<file path="config.mk">
export PLATFORM = asap7
export DESIGN_NAME = led_fader
export DESIGN_NICKNAME = d
export VERILOG_FILES = /design/src/rtl/led_fader.sv
export SDC_FILE = /design/constraint.sdc
export NUM_CORES = 1
export LEC_CHECK = 0
export BUFFER_PORTS_ARGS = -buffer_cell BUFx3_ASAP7_75t_R
export CORE_ASPECT_RATIO = 1.5
export CORE_UTILIZATION = 50
export CORNER = BC
export DETAILED_ROUTE_END_ITERATION = 6
export GPL_TIMING_DRIVEN = 0
export PLACE_DENSITY = 0.7
export SYNTH_ARGS = -nofsm -noshare
export SYNTH_HDL_FRONTEND = slang
export SYNTH_SLANG_ARGS = --single-unit
</file>
<file path="constraint.sdc">
# times in ps, capacitances in fF
create_clock -name CLK_24MHZ -period 820 [get_ports CLK_24MHZ]
set_input_delay 41 -clock CLK_24MHZ [delete_from_list [all_inputs] [get_ports CLK_24MHZ]]
set_output_delay 41 -clock CLK_24MHZ [all_outputs]
set_load 1 [all_outputs]
</file>
<file path="src/rtl/led_fader.sv">
// LED fader: synchronises the blinker level and ramps an 8-bit PWM duty up on rising
// edges and down on falling edges, driving the active-low LED bank.
module led_fader #(
    parameter int PWM_DIV  = 94,
    parameter int FADE_DIV = 23529
) (
    input  logic       CLK_24MHZ,
    input  logic       reset,
    input  logic       blink_in,
    input  logic [7:0] led_mask,
    output logic [7:0] LED,
    output logic       busy
);

    typedef enum logic [1:0] {
        OFF  = 2'd0,
        UP   = 2'd1,
        ON   = 2'd2,
        DOWN = 2'd3
    } state_t;

    // A width of zero is illegal, so PWM_DIV == 1 still gets a 1-bit prescaler.
    localparam int            PRE_W     = (PWM_DIV > 1) ? $clog2(PWM_DIV) : 1;
    localparam logic [PRE_W-1:0] PRE_LAST  = PRE_W'(PWM_DIV - 1);
    localparam logic [24:0]      FADE_LAST = 25'(FADE_DIV - 1);

    logic             sync1, sync2, prev;
    logic             rise, fall;
    logic [PRE_W-1:0] pwm_pre;
    logic [7:0]       pwm_cnt;
    logic             pwm_on;
    logic [24:0]      fade_cnt;
    logic             tick;
    logic             fade_clear;
    state_t           state, next_state;
    logic [7:0]       duty, next_duty;

    always_ff @(posedge CLK_24MHZ) begin
        if (reset) begin
            sync1 <= 1'b0;
            sync2 <= 1'b0;
            prev  <= 1'b0;
        end else begin
            sync1 <= blink_in;
            sync2 <= sync1;
            prev  <= sync2;
        end
    end

    assign rise = sync2 & ~prev;
    assign fall = ~sync2 & prev;

    always_ff @(posedge CLK_24MHZ) begin
        if (reset) begin
            pwm_pre <= '0;
            pwm_cnt <= 8'd0;
        end else if (pwm_pre == PRE_LAST) begin
            pwm_pre <= '0;
            pwm_cnt <= pwm_cnt + 8'd1;
        end else begin
            pwm_pre <= pwm_pre + 1'b1;
        end
    end

    assign pwm_on = (duty == 8'hFF) | (pwm_cnt < duty);
    assign tick   = (fade_cnt == FADE_LAST);

    // Restarting the prescaler on entry to a ramp makes the first step land a full
    // FADE_DIV cycles after the edge, independent of where the free count was.
    always_ff @(posedge CLK_24MHZ) begin
        if (reset || fade_clear || tick) begin
            fade_cnt <= 25'd0;
        end else begin
            fade_cnt <= fade_cnt + 25'd1;
        end
    end

    always_ff @(posedge CLK_24MHZ) begin
        if (reset) begin
            state <= OFF;
            duty  <= 8'd0;
        end else begin
            state <= next_state;
            duty  <= next_duty;
        end
    end

    // Reversals are tested before the tick so a coincident step is dropped, and the
    // end-of-ramp check looks at the post-step duty so ON/OFF coincide with 255/0.
    always_comb begin
        next_state = state;
        next_duty  = duty;
        fade_clear = 1'b0;
        case (state)
            OFF: begin
                if (rise) next_state = UP;
            end
            UP: begin
                if (fall) begin
                    next_state = DOWN;
                end else begin
                    if (tick && duty != 8'hFF) next_duty = duty + 8'd1;
                    if (next_duty == 8'hFF) next_state = ON;
                end
            end
            ON: begin
                if (fall) next_state = DOWN;
            end
            DOWN: begin
                if (rise) begin
                    next_state = UP;
                end else begin
                    if (tick && duty != 8'd0) next_duty = duty - 8'd1;
                    if (next_duty == 8'd0) next_state = OFF;
                end
            end
            default: next_state = OFF;
        endcase
        fade_clear = (next_state != state) && ((next_state == UP) || (next_state == DOWN));
    end

    always_ff @(posedge CLK_24MHZ) begin
        if (reset) begin
            LED  <= 8'hFF;
            busy <= 1'b0;
        end else begin
            LED  <= ~(led_mask & {8{pwm_on}});
            busy <= (next_state == UP) || (next_state == DOWN);
        end
    end

endmodule

</file>
Yosys cells after proc, flatten, opt, wreduce, memory -nomap -nowiden
Index checks and enable logic that the tools add are counted.
{"block": "totals", "elab_cells": 64, "inputBits": 11, "romBits": 0, "output_inout_bits": 9, "ramBits": 0, "latch_bits": 0, "register_bits": 62, "mem_count": 0}
{"block": "op_classes", "n_shift": 0, "reduce_logical": 12, "magnitude_cmp": 1, "bitwise_logic": 7, "mul": 0, "muxes": 16, "n_div": 0, "add_sub_neg": 5, "n_eq_ne": 13}
{"cell": "8-bit 2-to-1 mux", "n": 8}
{"cell": "25-bit by 1-bit adder with 25-bit output, second input constant", "n": 1}
{"cell": "25-bit by 15-bit equality test with 1-bit output, second input constant", "n": 1}
{"cell": "8-bit by 1-bit adder with 8-bit output, second input constant", "n": 2}
{"cell": "8-bit equality test, second input constant", "n": 2}
{"cell": "8-bit one-hot mux with 2 select lines", "n": 1}
{"cell": "2-bit 2-to-1 mux", "n": 6}
{"cell": "8-bit AND", "n": 1}
{"cell": "8-bit logical NOT", "n": 1}
{"cell": "8-bit < comparator", "n": 1}
{"cell": "8-bit != test, second input constant", "n": 1}
{"cell": "8-bit NOT", "n": 1}
{"cell": "2-bit one-hot mux with 4 select lines", "n": 1}
{"cell": "8-bit nonzero test", "n": 1}
{"cell": "8-bit by 1-bit subtractor with 8-bit output, second input constant", "n": 1}
{"cell": "7-bit by 1-bit adder with 7-bit output, second input constant", "n": 1}
{"cell": "7-bit equality test, second input constant", "n": 1}
{"cell": "2-bit equality test, second input constant", "n": 3}
{"cell": "2-bit by 1-bit equality test with 1-bit output, second input constant", "n": 2}
{"cell": "2-bit != test, second input constant", "n": 2}
{"cell": "1-bit logical AND", "n": 3}
{"cell": "1-bit logical OR", "n": 3}
{"cell": "3-bit AND reduction", "n": 1}
{"cell": "1-bit AND", "n": 2}
{"cell": "6 further kinds", "n": 7}

Depth between registers and ports, before layout
Gate-level depths: netlist of the first run.
{"block": "logic_depth", "word_depth": 14, "mapped_depth": 11, "ltp_nobuf": 7}

Least setup slack after synthesis of the first run
No wires, ideal clock.
{"block": "synth_path", "path_kind": "reg-to-reg", "start": "register fade_cnt[0]", "end": "register fade_cnt[24]", "setup_time_ps": 15.2, "arrival_ps": 264.9, "path_stages_with_launch": 8, "setup_slack_ps": 539.9, "path_cell_list": "DFFHQNx1 OR4x1 OR5x1 OR4x1 OR4x1 OR2x2 XOR2x2 OA211x2"}
{"block": "synth_via", "elab_chain_cells": 14}
{"item": "from (decl)", "line_no": "32", "rtl": "logic [24:0] fade_cnt;"}
{"item": "from (signal assigned)", "line_no": "74", "rtl": "fade_cnt <= fade_cnt + 25'd1;"}
{"item": "25-bit by 15-bit equality test with 1-bit output", "line_no": "66", "rtl": "assign tick = (fade_cnt == FADE_LAST);"}
{"item": "1-bit logical AND, on equally long branches", "line_no": "102, 113"}
{"item": "8-bit 2-to-1 mux, on equally long branches", "line_no": "102, 113"}
{"item": "8-bit 2-to-1 mux, on equally long branches", "line_no": "99, 110"}
{"item": "8-bit 2-to-1 mux", "line_no": "94", "rtl": "case (state)"}
{"item": "8-bit equality test / 8-bit logical NOT (equally long branches)", "line_no": "103, 114"}
{"item": "2-bit 2-to-1 mux, on equally long branches", "line_no": "103, 114"}
{"item": "2-bit 2-to-1 mux, on equally long branches", "line_no": "99, 110"}
{"item": "2-bit one-hot mux with 4 select lines", "line_no": "94"}
{"item": "2-bit by 1-bit equality test with 1-bit output / 2-bit equality test (equally long branches)", "line_no": "119", "rtl": "fade_clear = (next_state != state) && ((next_state == UP) || (next_state == DOWN));"}
{"item": "1-bit logical OR", "line_no": "119"}
{"item": "1-bit logical AND", "line_no": "119"}
{"item": "1-bit logical OR (2 in series)", "line_no": "71", "rtl": "if (reset || fade_clear || tick) begin"}
Several ways; a longest one is shown, not always the timed one. The select of a mux whose other input is x is not followed.
A chain may end at the register's enable or synchronous reset.

Final worst setup path of the first run
{"block": "layout_path", "start": "register duty[3]", "end": "register fade_cnt[22]"}
{"block": "layout_via", "elab_chain_cells": 14}
{"item": "from (decl)", "line_no": "36", "rtl": "logic [7:0] duty, next_duty;"}
{"item": "from (signal assigned)", "line_no": "84", "rtl": "duty <= next_duty;"}
{"item": "parallel branches: the longest is 8 deep, another holds 8-bit by 1-bit adder with 8-bit output"}
{"item": "2-bit one-hot mux with 4 select lines (*)", "line_no": "94"}
{"item": "2-bit by 1-bit equality test with 1-bit output / 2-bit equality test (equally long branches)", "line_no": "119"}
{"item": "1-bit logical OR", "line_no": "119"}
{"item": "1-bit logical AND (*)", "line_no": "119"}
{"item": "1-bit logical OR (*) (2 in series)", "line_no": "71"}
Every way passes the cells marked *. The select of a mux whose other input is x is not followed.

==> impl_metrics.yaml, run 1 <==
placed_design:
  post-dp-hpwl_um: 711.9
  place.gp.congestion: 0.5213
  io_buffers: 19
clock_tree:
  clk_latency_ps: 46
  clk_pin_slew_ps: 15
  post_cts_resized: 0
  cts_max_level: 3
  cts_buffer_depth: 2
  clkSinkCount: 61
  root_buffer: "BUFx4"
  cts_tree: "built"
  post-cts-setup-buffer-count: 0
  cts_made_buffers: 9
  hold_buffers: 0
critical_path:
  required_ps: 858
  rrSetupSlack_ps: 524
  cp_common_cell: "BUFx6f"
  start_kind: "flip-flop"
  crit_arrival_ps: 334
  critPathMaxFanout: 10
  crit_slowest_cell: "DFFHQNx1"
  reg2reg_from: "duty[3]"
  critical_path_class: "reg2reg"
  max_stage_delay_ps: 53
  crit_path_cell_trace: "OR4x2, OR4x1, AND4x1, BUFx6f, AOI221x1, AND4x2, AO221x1, BUFx6f, BUFx6f, OA211x2"
  ff2ff_path_depth: 10
  cp-end-kind: "flip-flop"
  reg2reg_to: "fade_cnt[22]"
timing:
  fmax_mhz: 3380
  skew_ps: 3.036
  tightest_slew_ps: 49.32
  setup_violations: 0
  slew_headroom: 0.8459
  period_share: 0.3608
  hold_viol: 0
  final.min_clock_period_ps: 295.9
  setup_tns_ps: 0
  rsz0062_at_grt: "false"
  maxSlewViolCount: 0
synth:
  syn_area_um2: 52.34
  syn_area_per_cell_um2: 0.1267
  ys_seq_area_frac: 0.3398
  synth_ff_type: "DFFHQNx1"
  yosysWarnings: 1
  synth_cells: 413
  async_flop_share: 0
  synth-seq-cells: 61
  syn_nets: 424
  ys_types: 35
die:
  die_area_um2: 150.5
  rows: 46
  start_util: 0.5068
  io_pins: 20
  fp.dieH_um: 14.53
  core_um2: 103.3
  dieWidth_um: 10.35
drt:
  routed_wl_um: 938
  antenna_left: 0
  avgRoutedWirePerCell_um: 1.743
  drc: 0
  num_vias: 3632
  drtIter0Drc: 59
  dr.pass1.iters: 3
  viasPerCell: 6.751
worst_hold_path:
  hold_path.class: "in2reg"
  hold_start: "blink_in"
  min_to: "sync1"
  holdPathStages: 2
global_routing:
  grt_max_degree: 11
  grt_usage: 0.08084
  first_global_vias: 3571
  gr-total-overflow: 0
  grt_pass1_wl_um: 1576
cells_and_area:
  diodes: 0
  syn_to_final_growth_pct: 11.00
  drive_gt1_frac: 0.3969
  nNetsFinal: 454
power_and_ir_drop:
  p_clk_frac: 0.327
  finalPower_uw: 233.0
  power.share.combinational: 0.159
  netSwitchingFraction: 0.2660
  p_leak_nw: 40.21
  p_sw_uw: 61.96
  seqPwrFrac: 0.514
  peakVddDrop_mv: 1.102
  p_int_uw: 171.0
  cellPowerDensity_nw_per_um2: 4009
run:
  cap_violations: 0
run_status:
  status: "complete, no violations"
## placed cells by master (no fill, tap or decap), types with 14 or more instances in the layout
| cell type | synthesis | final |
|---|---|---|
| AND2x2 | 23 | 23 |
| AND3x1 | 35 | 35 |
| BUFx2 | 16 | 17 |
| BUFx3 | 1 | 20 |
| DFFHQNx1 | 61 | 61 |
| INVx1 | 45 | 45 |
| NAND2x1 | 19 | 19 |
| OA211x2 | 23 | 23 |
| OA21x2 | 23 | 23 |
| OAI21x1 | 14 | 14 |
| OR3x1 | 24 | 24 |
| XOR2x2 | 17 | 17 |
## power groups by stage
stage          Combinational, mW  Clock (mW)  Sequential [mW]
2_1_floorplan             0.0300           0            0.123
3_3_place_gp              0.0367           0            0.124
3_5_place_dp              0.0370           0            0.124
4_1_cts                   0.0371      0.0768            0.120
5_1_grt                   0.0385      0.0801            0.120
6_report                  0.0371      0.0761            0.120
## stage by stage
step	hold WS, ps	instances	setup WS [ps]	instance area [um2]	util
after global placement	33.17	524	522.8	56.69	0.5488
final	5.769	538	524.1	58.10	0.5625
after CTS	4.216	538	525.5	58.10	0.5625
after floorplan	32.83	413	539.9	52.34	-
after detailed placement	33.39	524	523.2	56.69	0.5488
after global routing	2.612	538	516.2	58.10	0.5625
## synth_stat cells (3+ instances only)
cell type,instances,share of area
OR3x2,3,0.0058
OR4x1,10,0.019
NOR2x1,12,0.020
OR2x2,13,0.022
AND4x1,8,0.016
OA21x2,23,0.045
DFFHQNx1,61,0.34
AO21x1,11,0.018
AO32x1,13,0.029
AND3x1,35,0.058
AND2x2,23,0.038
OAI21x1,14,0.031
XOR2x2,17,0.052
INVx1,45,0.038
NAND2x1,19,0.032
OA211x2,23,0.051
BUFx6f,6,0.017
AND4x2,4,0.0089
NAND3x1,3,0.0092
XNOR2x2,8,0.025
BUFx2,16,0.022
AOI21x1,4,0.0089
OR3x1,24,0.040
## flip-flops by register name, indices dropped and copies added, names as in the netlist
signal,flops
LED,8
duty,8
fade_cnt,25
prev,1
pwm_cnt,8
pwm_pre,7
state,2
sync1,1
sync2,1
## worst max-delay path by stage
stage | start | endpoint | slack, ps | cells past startpoint
global route | duty[3] | fade_cnt[23] | 516 | 10
global placement | duty[3] | fade_cnt[22] | 523 | 10
detailed placement | duty[3] | fade_cnt[24] | 523 | 10
floorplan | fade_cnt[0] | fade_cnt[24] | 540 | 7
finish | duty[3] | fade_cnt[22] | 524 | 10
CTS | duty[3] | fade_cnt[24] | 526 | 10
## cells by family (layout without fill, tap and decap cells)
| kind of cell | Yosys count | count (layout) | share of synthesized area |
|---|---|---|---|
| simple gates | 160 | 160 | 0.2830 |
| flops | 61 | 61 | 0.3398 |
| buf+inv | 69 | 102 | 0.08050 |
| compound gates | 97 | 97 | 0.2167 |
| xor+xnor | 26 | 26 | 0.07994 |
## layer usage
| metal | track usage | vias up | wire [um] | part of all wire |
|---|---|---|---|---|
| M1 | - | 1512 | - | - |
| M2 | 0.1427 | 1975 | 330 | 0.35 |
| M5 | 0.02804 | 0 | 24 | 0.026 |
| M4 | 0.01910 | 21 | 41 | 0.044 |
| M3 | 0.1960 | 124 | 542 | 0.58 |
| M6 | 0 | 0 | 0 | 0 |
| M7 | 0 | - | 0 | 0 |
## layout make-up
type | instances | area [um2]
Buffer | 24 | 2.245
Tap cell | 92 | 2.683
Multi-Input combinational cell | 283 | 30.34
Fill cell | 578 | 45.18
Clock buffer | 13 | 1.341
Clock inverter | 1 | 0.07290
Timing Repair Buffer | 19 | 1.662
Inverter | 45 | 1.968
Sequential cell | 61 | 17.79
## critical path, delay by kind of cell, from the launching register on
family | cells | cell delay [ps]
buffers and inverters | 3 | 47
AO/OA/AOI/OAI | 3 | 60
flip-flops | 1 | 53
AND/OR/NAND/NOR | 4 | 123
Note: power is estimated with default switching activity, not from simulation.
==> run 2, diff against run 1 <==
--- a/config.mk
+++ b/config.mk
@@ -11,7 +11,7 @@
 export CORNER = BC
 export DETAILED_ROUTE_END_ITERATION = 6
 export GPL_TIMING_DRIVEN = 0
-export PLACE_DENSITY = 0.7
+export PLACE_DENSITY = 0.73
 export SYNTH_ARGS = -nofsm -noshare
 export SYNTH_HDL_FRONTEND = slang
 export SYNTH_SLANG_ARGS = --single-unit
==> constraint.sdc (replaced) <==
# times in ps, capacitances in fF
create_clock -name CLK_24MHZ -period 250 [get_ports CLK_24MHZ]
set_input_delay 12.5 -clock CLK_24MHZ [delete_from_list [all_inputs] [get_ports CLK_24MHZ]]
set_output_delay 12.5 -clock CLK_24MHZ [all_outputs]
set_load 1 [all_outputs]
==> run 2 against run 1 <==
Net effect: the flow now finishes with violations (negative setup slack); final cell count increased by 7.8%; first-iteration DRC count is 80% higher; critical path depth is the same; power increased to 3.9 times the previous value; register-to-register slack lost 550 ps; die area unchanged; clock power grew to 4.6 times the previous value; critical path type unchanged.
==> impl_metrics.yaml, run 2 (synthesized netlist as in run 1, its figures left out) <==
die:
  fp.dieH_um: 14.53
  dieWidth_um: 10.35
  rows: 46
  core_um2: 103.3
  die_area_um2: 150.5
  io_pins: 20
  start_util: 0.5068
critical_path:
  required_ps: 291
  crit_arrival_ps: 315
  timing.critical_path.buf_inv: 3
  crit_path_cell_trace: "AND4x1, AND3x2, AND4x1, BUFx6f, AOI221x1, AO32x1, AO221x1, BUFx6f, BUFx12f, OA211x2"
  start_kind: "flip-flop"
  cp-end-kind: "flip-flop"
  critical_path_class: "reg2reg"
  reg2reg_from: "fade_cnt[1]"
  rrSetupSlack_ps: -23
  max_stage_delay_ps: 50
  crit_slowest_cell: "DFFHQNx2"
  critical_path.top_delay_family: "compound AO/OA/AOI/OAI gates"
  ff2ff_path_depth: 10
  critPathMaxFanout: 5
  reg2reg_to: "fade_cnt[16]"
worst_hold_path:
  hold_start: "reset"
  min_to: "LED[1]"
  holdPathStages: 3
  hold_path.class: "in2reg"
power_and_ir_drop:
  p_leak_nw: 46.31
  peakVddDrop_mv: 5.379
  cellPowerDensity_nw_per_um2: 14350
clock_tree:
  clk_latency_ps: 47
  root_buffer: "BUFx4"
  clkSinkCount: 61
  cts_max_level: 3
  cts_made_buffers: 9
  clk_pin_slew_ps: 17
  cts_tree: "built"
  cts_buffer_depth: 2
timing:
  period_share: 1.094
  tightest_slew_ps: 45.56
  slew_headroom: 0.8576
  rsz0062_at_grt: "true"
  setup_slack_ps: -23.46
  fmax_mhz: 3657
  final.min_clock_period_ps: 273.5
  setup_tns_ps: -449.8
  setup_violations: 26
  maxSlewViolCount: 0
  hold_viol: 0
  skew_ps: 2.960
placed_design:
  post-dp-hpwl_um: 701
  place.gp.congestion: 0.5396
  placed_cells: 524
  io_buffers: 19
cells_and_area:
  drive_gt1_frac: 0.4734
  diodes: 0
  nNetsFinal: 495
  top_register: "fade_cnt"
  syn_to_final_growth_pct: 20.14
  layout_common_cells: "DFFHQNx1 (54), BUFx3 (52), INVx1 (45), AND3x1 (34)"
  layout_commonest_cell: "DFFHQNx1"
  fin_cells: 580
  largest_reg_flops: 25
  fin_util: 0.6088
drt:
  drtIter0Drc: 106
  drc: 0
  num_vias: 3874
  avgRoutedWirePerCell_um: 1.741
  antenna_left: 0
  viasPerCell: 6.679
  routed_wl_um: 1010
  dr.pass1.iters: 4
run:
  cap_violations: 0
run_status:
  status: "finished with violations"
  violations: "negative setup slack"
global_routing:
  grt_pass1_wl_um: 1667
  grt_usage: 0.08469
  gr-total-overflow: 0
  grt_max_degree: 11
  first_global_vias: 3777
-- run 2: cell count changes in the layout (fill, tap and decap cells not counted), moves of 2 or more --
cell      previous run  this run
BUFx12f              0         2
DFFHQNx1            61        54
BUFx12               0         2
DFFHQNx2             0         7
BUFx3               20        52
BUFx6f               6         4
BUFx2               17        24
-- run 2: power breakdown --
group | switching [mW] | internal [mW] | leakage [nW]
Clock | 0.138 | 0.213 | 1.82
Sequential | 0.00989 | 0.382 | 10.0
Combinational | 0.0738 | 0.0858 | 34.5
-- run 2: through the flow --
stage	cell area (um2)	worst slack, ps	power [mW]	hold slack, ps
CTS	62.52	-21.79	0.9002	1.223
global placement	56.70	-45.62	0.5257	25.53
finish	62.88	-23.46	0.9027	2.071
detailed placement	56.70	-46.27	0.5261	25.66
floorplan	52.36	-28.18	0.5024	14.65
global route	62.88	-29.15	0.9211	0.03011
-- run 2: layer usage --
| layer | track usage | routed length, um | vias up |
|---|---|---|---|
| M1 | - | - | 1595 |
| M2 | 0.1545 | 346 | 2089 |
| M3 | 0.2035 | 585 | 164 |
| M4 | 0.01671 | 51 | 26 |
| M5 | 0.02969 | 27 | 0 |
| M6 | 0 | 0 | 0 |
| M7 | 0 | 0 | - |
-- run 2: cell type report --
class	instances	area, um2
Fill cell	539	40.40
Sequential cell	61	17.89
Clock inverter	1	0.07290
Inverter	45	1.968
Clock buffer	14	2.056
Timing Repair Buffer	62	5.351
Tap cell	92	2.683
Multi-Input combinational cell	283	30.57
Buffer	22	2.289
-- run 2: worst max path at each step --
stage / from / cells past startpoint / to / slack, ps
after floorplan: duty[0] / 11 / fade_cnt[24] / -28
after global placement: duty[3] / 10 / fade_cnt[22] / -46
after detailed placement: duty[3] / 10 / fade_cnt[22] / -46
after CTS: duty[1] / 11 / fade_cnt[23] / -22
after global routing: fade_cnt[1] / 10 / fade_cnt[23] / -29
final: fade_cnt[1] / 10 / fade_cnt[16] / -23
-- run 2: worst register-to-register path, delay by kind of cell (launching register included) --
family	cells	stage delay [ps]
simple gates	3	76
flops	1	50
compound gates	4	95
buf+inv	3	49
-- run 2: what timing repair did --
action                     CTS  global route
pin swaps                   15            10
setup buffers               25             5
gates cloned                 2             1
hold buffers                11             0
setup endpoints to repair   26            26
hold endpoints to repair     9             0
resized for setup           19             5
==> run 3, diff against run 2 <==
--- a/config.mk
+++ b/config.mk
@@ -11,7 +11,7 @@
 export CORNER = BC
 export DETAILED_ROUTE_END_ITERATION = 6
 export GPL_TIMING_DRIVEN = 0
-export PLACE_DENSITY = 0.73
+export PLACE_DENSITY = 0.7
 export SYNTH_ARGS = -nofsm -noshare
 export SYNTH_HDL_FRONTEND = slang
 export SYNTH_SLANG_ARGS = --single-unit
==> constraint.sdc (replaced) <==
# times in ps, capacitances in fF
create_clock -name CLK_24MHZ -period 330 [get_ports CLK_24MHZ]
set_input_delay 16.5 -clock CLK_24MHZ [delete_from_list [all_inputs] [get_ports CLK_24MHZ]]
set_output_delay 16.5 -clock CLK_24MHZ [all_outputs]
set_load 1 [all_outputs]
==> run 3 against run 2 <==
Net effect: the flow now finishes without violations; power shrank 36%; clock power shrank 46%; wire length shrank 6.5%; sequential share of layout area grew 2.0 points; via count shrank 5.2%; critical endpoint is now fade_cnt[22]; largest cell class unchanged; largest power group unchanged; highest routed layer unchanged.
==> impl_metrics.yaml, run 3 (synthesized netlist as in run 1, its figures left out) <==
run_status:
  status: "complete, no violations"
timing:
  maxSlewViolCount: 0
  rsz0062_at_grt: "false"
  setup_tns_ps: 0
  slew_headroom: 0.8482
  final.min_clock_period_ps: 296.9
  fmax_mhz: 3368
  skew_ps: 2.848
  period_share: 0.8997
  tightest_slew_ps: 48.58
  hold_viol: 0
  setup_violations: 0
  whs_ps: 1.279
drt:
  antenna_left: 0
  num_vias: 3672
  avgRoutedWirePerCell_um: 1.738
  routed_wl_um: 944
  viasPerCell: 6.762
  dr.pass1.iters: 3
  drtIter0Drc: 60
  drc: 0
cells_and_area:
  layout_commonest_cell: "DFFHQNx1"
  top_register: "fade_cnt"
  largest_reg_flops: 25
  drive_gt1_frac: 0.4035
  n_fill_cell: 580
  layout_common_cells: "DFFHQNx1 (61), INVx1 (45), AND3x1 (35), OR3x1 (24)"
  nNetsFinal: 459
  diodes: 0
  syn_to_final_growth_pct: 11.70
power_and_ir_drop:
  p_leak_nw: 40.42
  peakVddDrop_mv: 2.759
  cellPowerDensity_nw_per_um2: 9933
  finalPower_uw: 580.7
clock_tree:
  clkSinkCount: 61
  cts_tree: "built"
  cts_made_buffers: 9
  cts_max_level: 3
  clk_latency_ps: 45
  clk_pin_slew_ps: 15
  post-cts-setup-buffer-count: 0
  cts_buffer_depth: 2
  root_buffer: "BUFx4"
critical_path:
  timing.critical_path.buf_inv: 3
  cp_common_cell: "BUFx6f"
  rrSetupSlack_ps: 33
  crit_slowest_cell: "DFFHQNx1"
  reg2reg_from: "duty[3]"
  path_depth: 10
  reg2reg_to: "fade_cnt[22]"
  max_stage_delay_ps: 53
  cp-end-kind: "flip-flop"
  critical_path.top_delay_family: "simple AND/OR/NAND/NOR gates"
  required_ps: 368
  crit_arrival_ps: 335
  critPathMaxFanout: 10
  start_kind: "flip-flop"
  ff2ff_path_depth: 10
  critical_path_class: "reg2reg"
  crit_path_cell_trace: "OR4x2, OR4x1, AND4x1, BUFx6f, AOI221x1, AND4x2, AO221x1, BUFx6f, BUFx6f, OA211x2"
worst_hold_path:
  min_to: "LED[5]"
  holdPathStages: 4
  hold_start: "led_mask[5]"
  hold_path.class: "in2reg"
global_routing:
  first_global_vias: 3604
  grt_usage: 0.08136
  grt_pass1_wl_um: 1585
  gr-total-overflow: 0
  grt_max_degree: 11
die:
  rows: 46
  core_um2: 103.3
  fp.dieH_um: 14.53
  die_area_um2: 150.5
  io_pins: 20
  start_util: 0.5068
  dieWidth_um: 10.35
placed_design:
  place.gp.congestion: 0.5213
  io_buffers: 19
  post-dp-hpwl_um: 711.9
run:
  cap_violations: 0
## run 3: stage by stage
stage	util	cells	cell area (um2)	setup slack [ps]
after floorplan	-	413	52.34	49.92
after global placement	0.5488	524	56.69	32.77
after detailed placement	0.5488	524	56.69	33.22
after CTS	0.5661	543	58.47	35.55
after global routing	0.5661	543	58.47	26.15
final	0.5661	543	58.47	33.08
## run 3: worst max path at each step
stage                      from            to  slack (ps)
floorplan           fade_cnt[0]  fade_cnt[24]          50
global placement        duty[3]  fade_cnt[22]          33
detailed placement      duty[3]  fade_cnt[24]          33
CTS                     duty[3]  fade_cnt[24]          36
global route            duty[3]  fade_cnt[23]          26
finish                  duty[3]  fade_cnt[22]          33
## run 3: area by class of cell
| class | instances | area, um2 | area share |
|---|---|---|---|
| multi-input cells | 283 | 30.34 | 0.5190 |
| flip-flops and latches | 61 | 17.79 | 0.3042 |
| well taps | 92 | 2.683 | 0.04589 |
| plain buffers | 24 | 2.245 | 0.03840 |
| repair buffers | 24 | 2.027 | 0.03466 |
| inverters | 45 | 1.968 | 0.03367 |
| clock buffers | 13 | 1.341 | 0.02294 |
| clock inverters | 1 | 0.07290 | 0.001247 |
## run 3: layer usage
metal	vias to the layer above	wire length [um]	GRT usage
M4	23	43	0.01857
M5	0	24	0.02804
M3	134	548	0.1980
M6	0	0	0
M7	-	0	0
M1	1522	-	-
M2	1993	328	0.1435
## run 3: tightest hold or removal path, stage by stage
cell	delay, ps
BUFx3	10
AO32x1	16
INVx1	5
OA21x2	11
## run 3: power breakdown
part | total (mW) | internal (mW) | leakage, nW | switching, mW
clock | 0.189 | 0.0920 | 1.04 | 0.0973
combinational | 0.0937 | 0.0449 | 29.7 | 0.0488
sequential | 0.298 | 0.289 | 9.72 | 0.00875
total | 0.581 | 0.426 | 40.4 | 0.155
## run 3: timing repair
item / in CTS / in global routing
gates resized for setup: 0 / 0
hold buffers: 5 / 0
hold endpoints to repair: 4 / 0
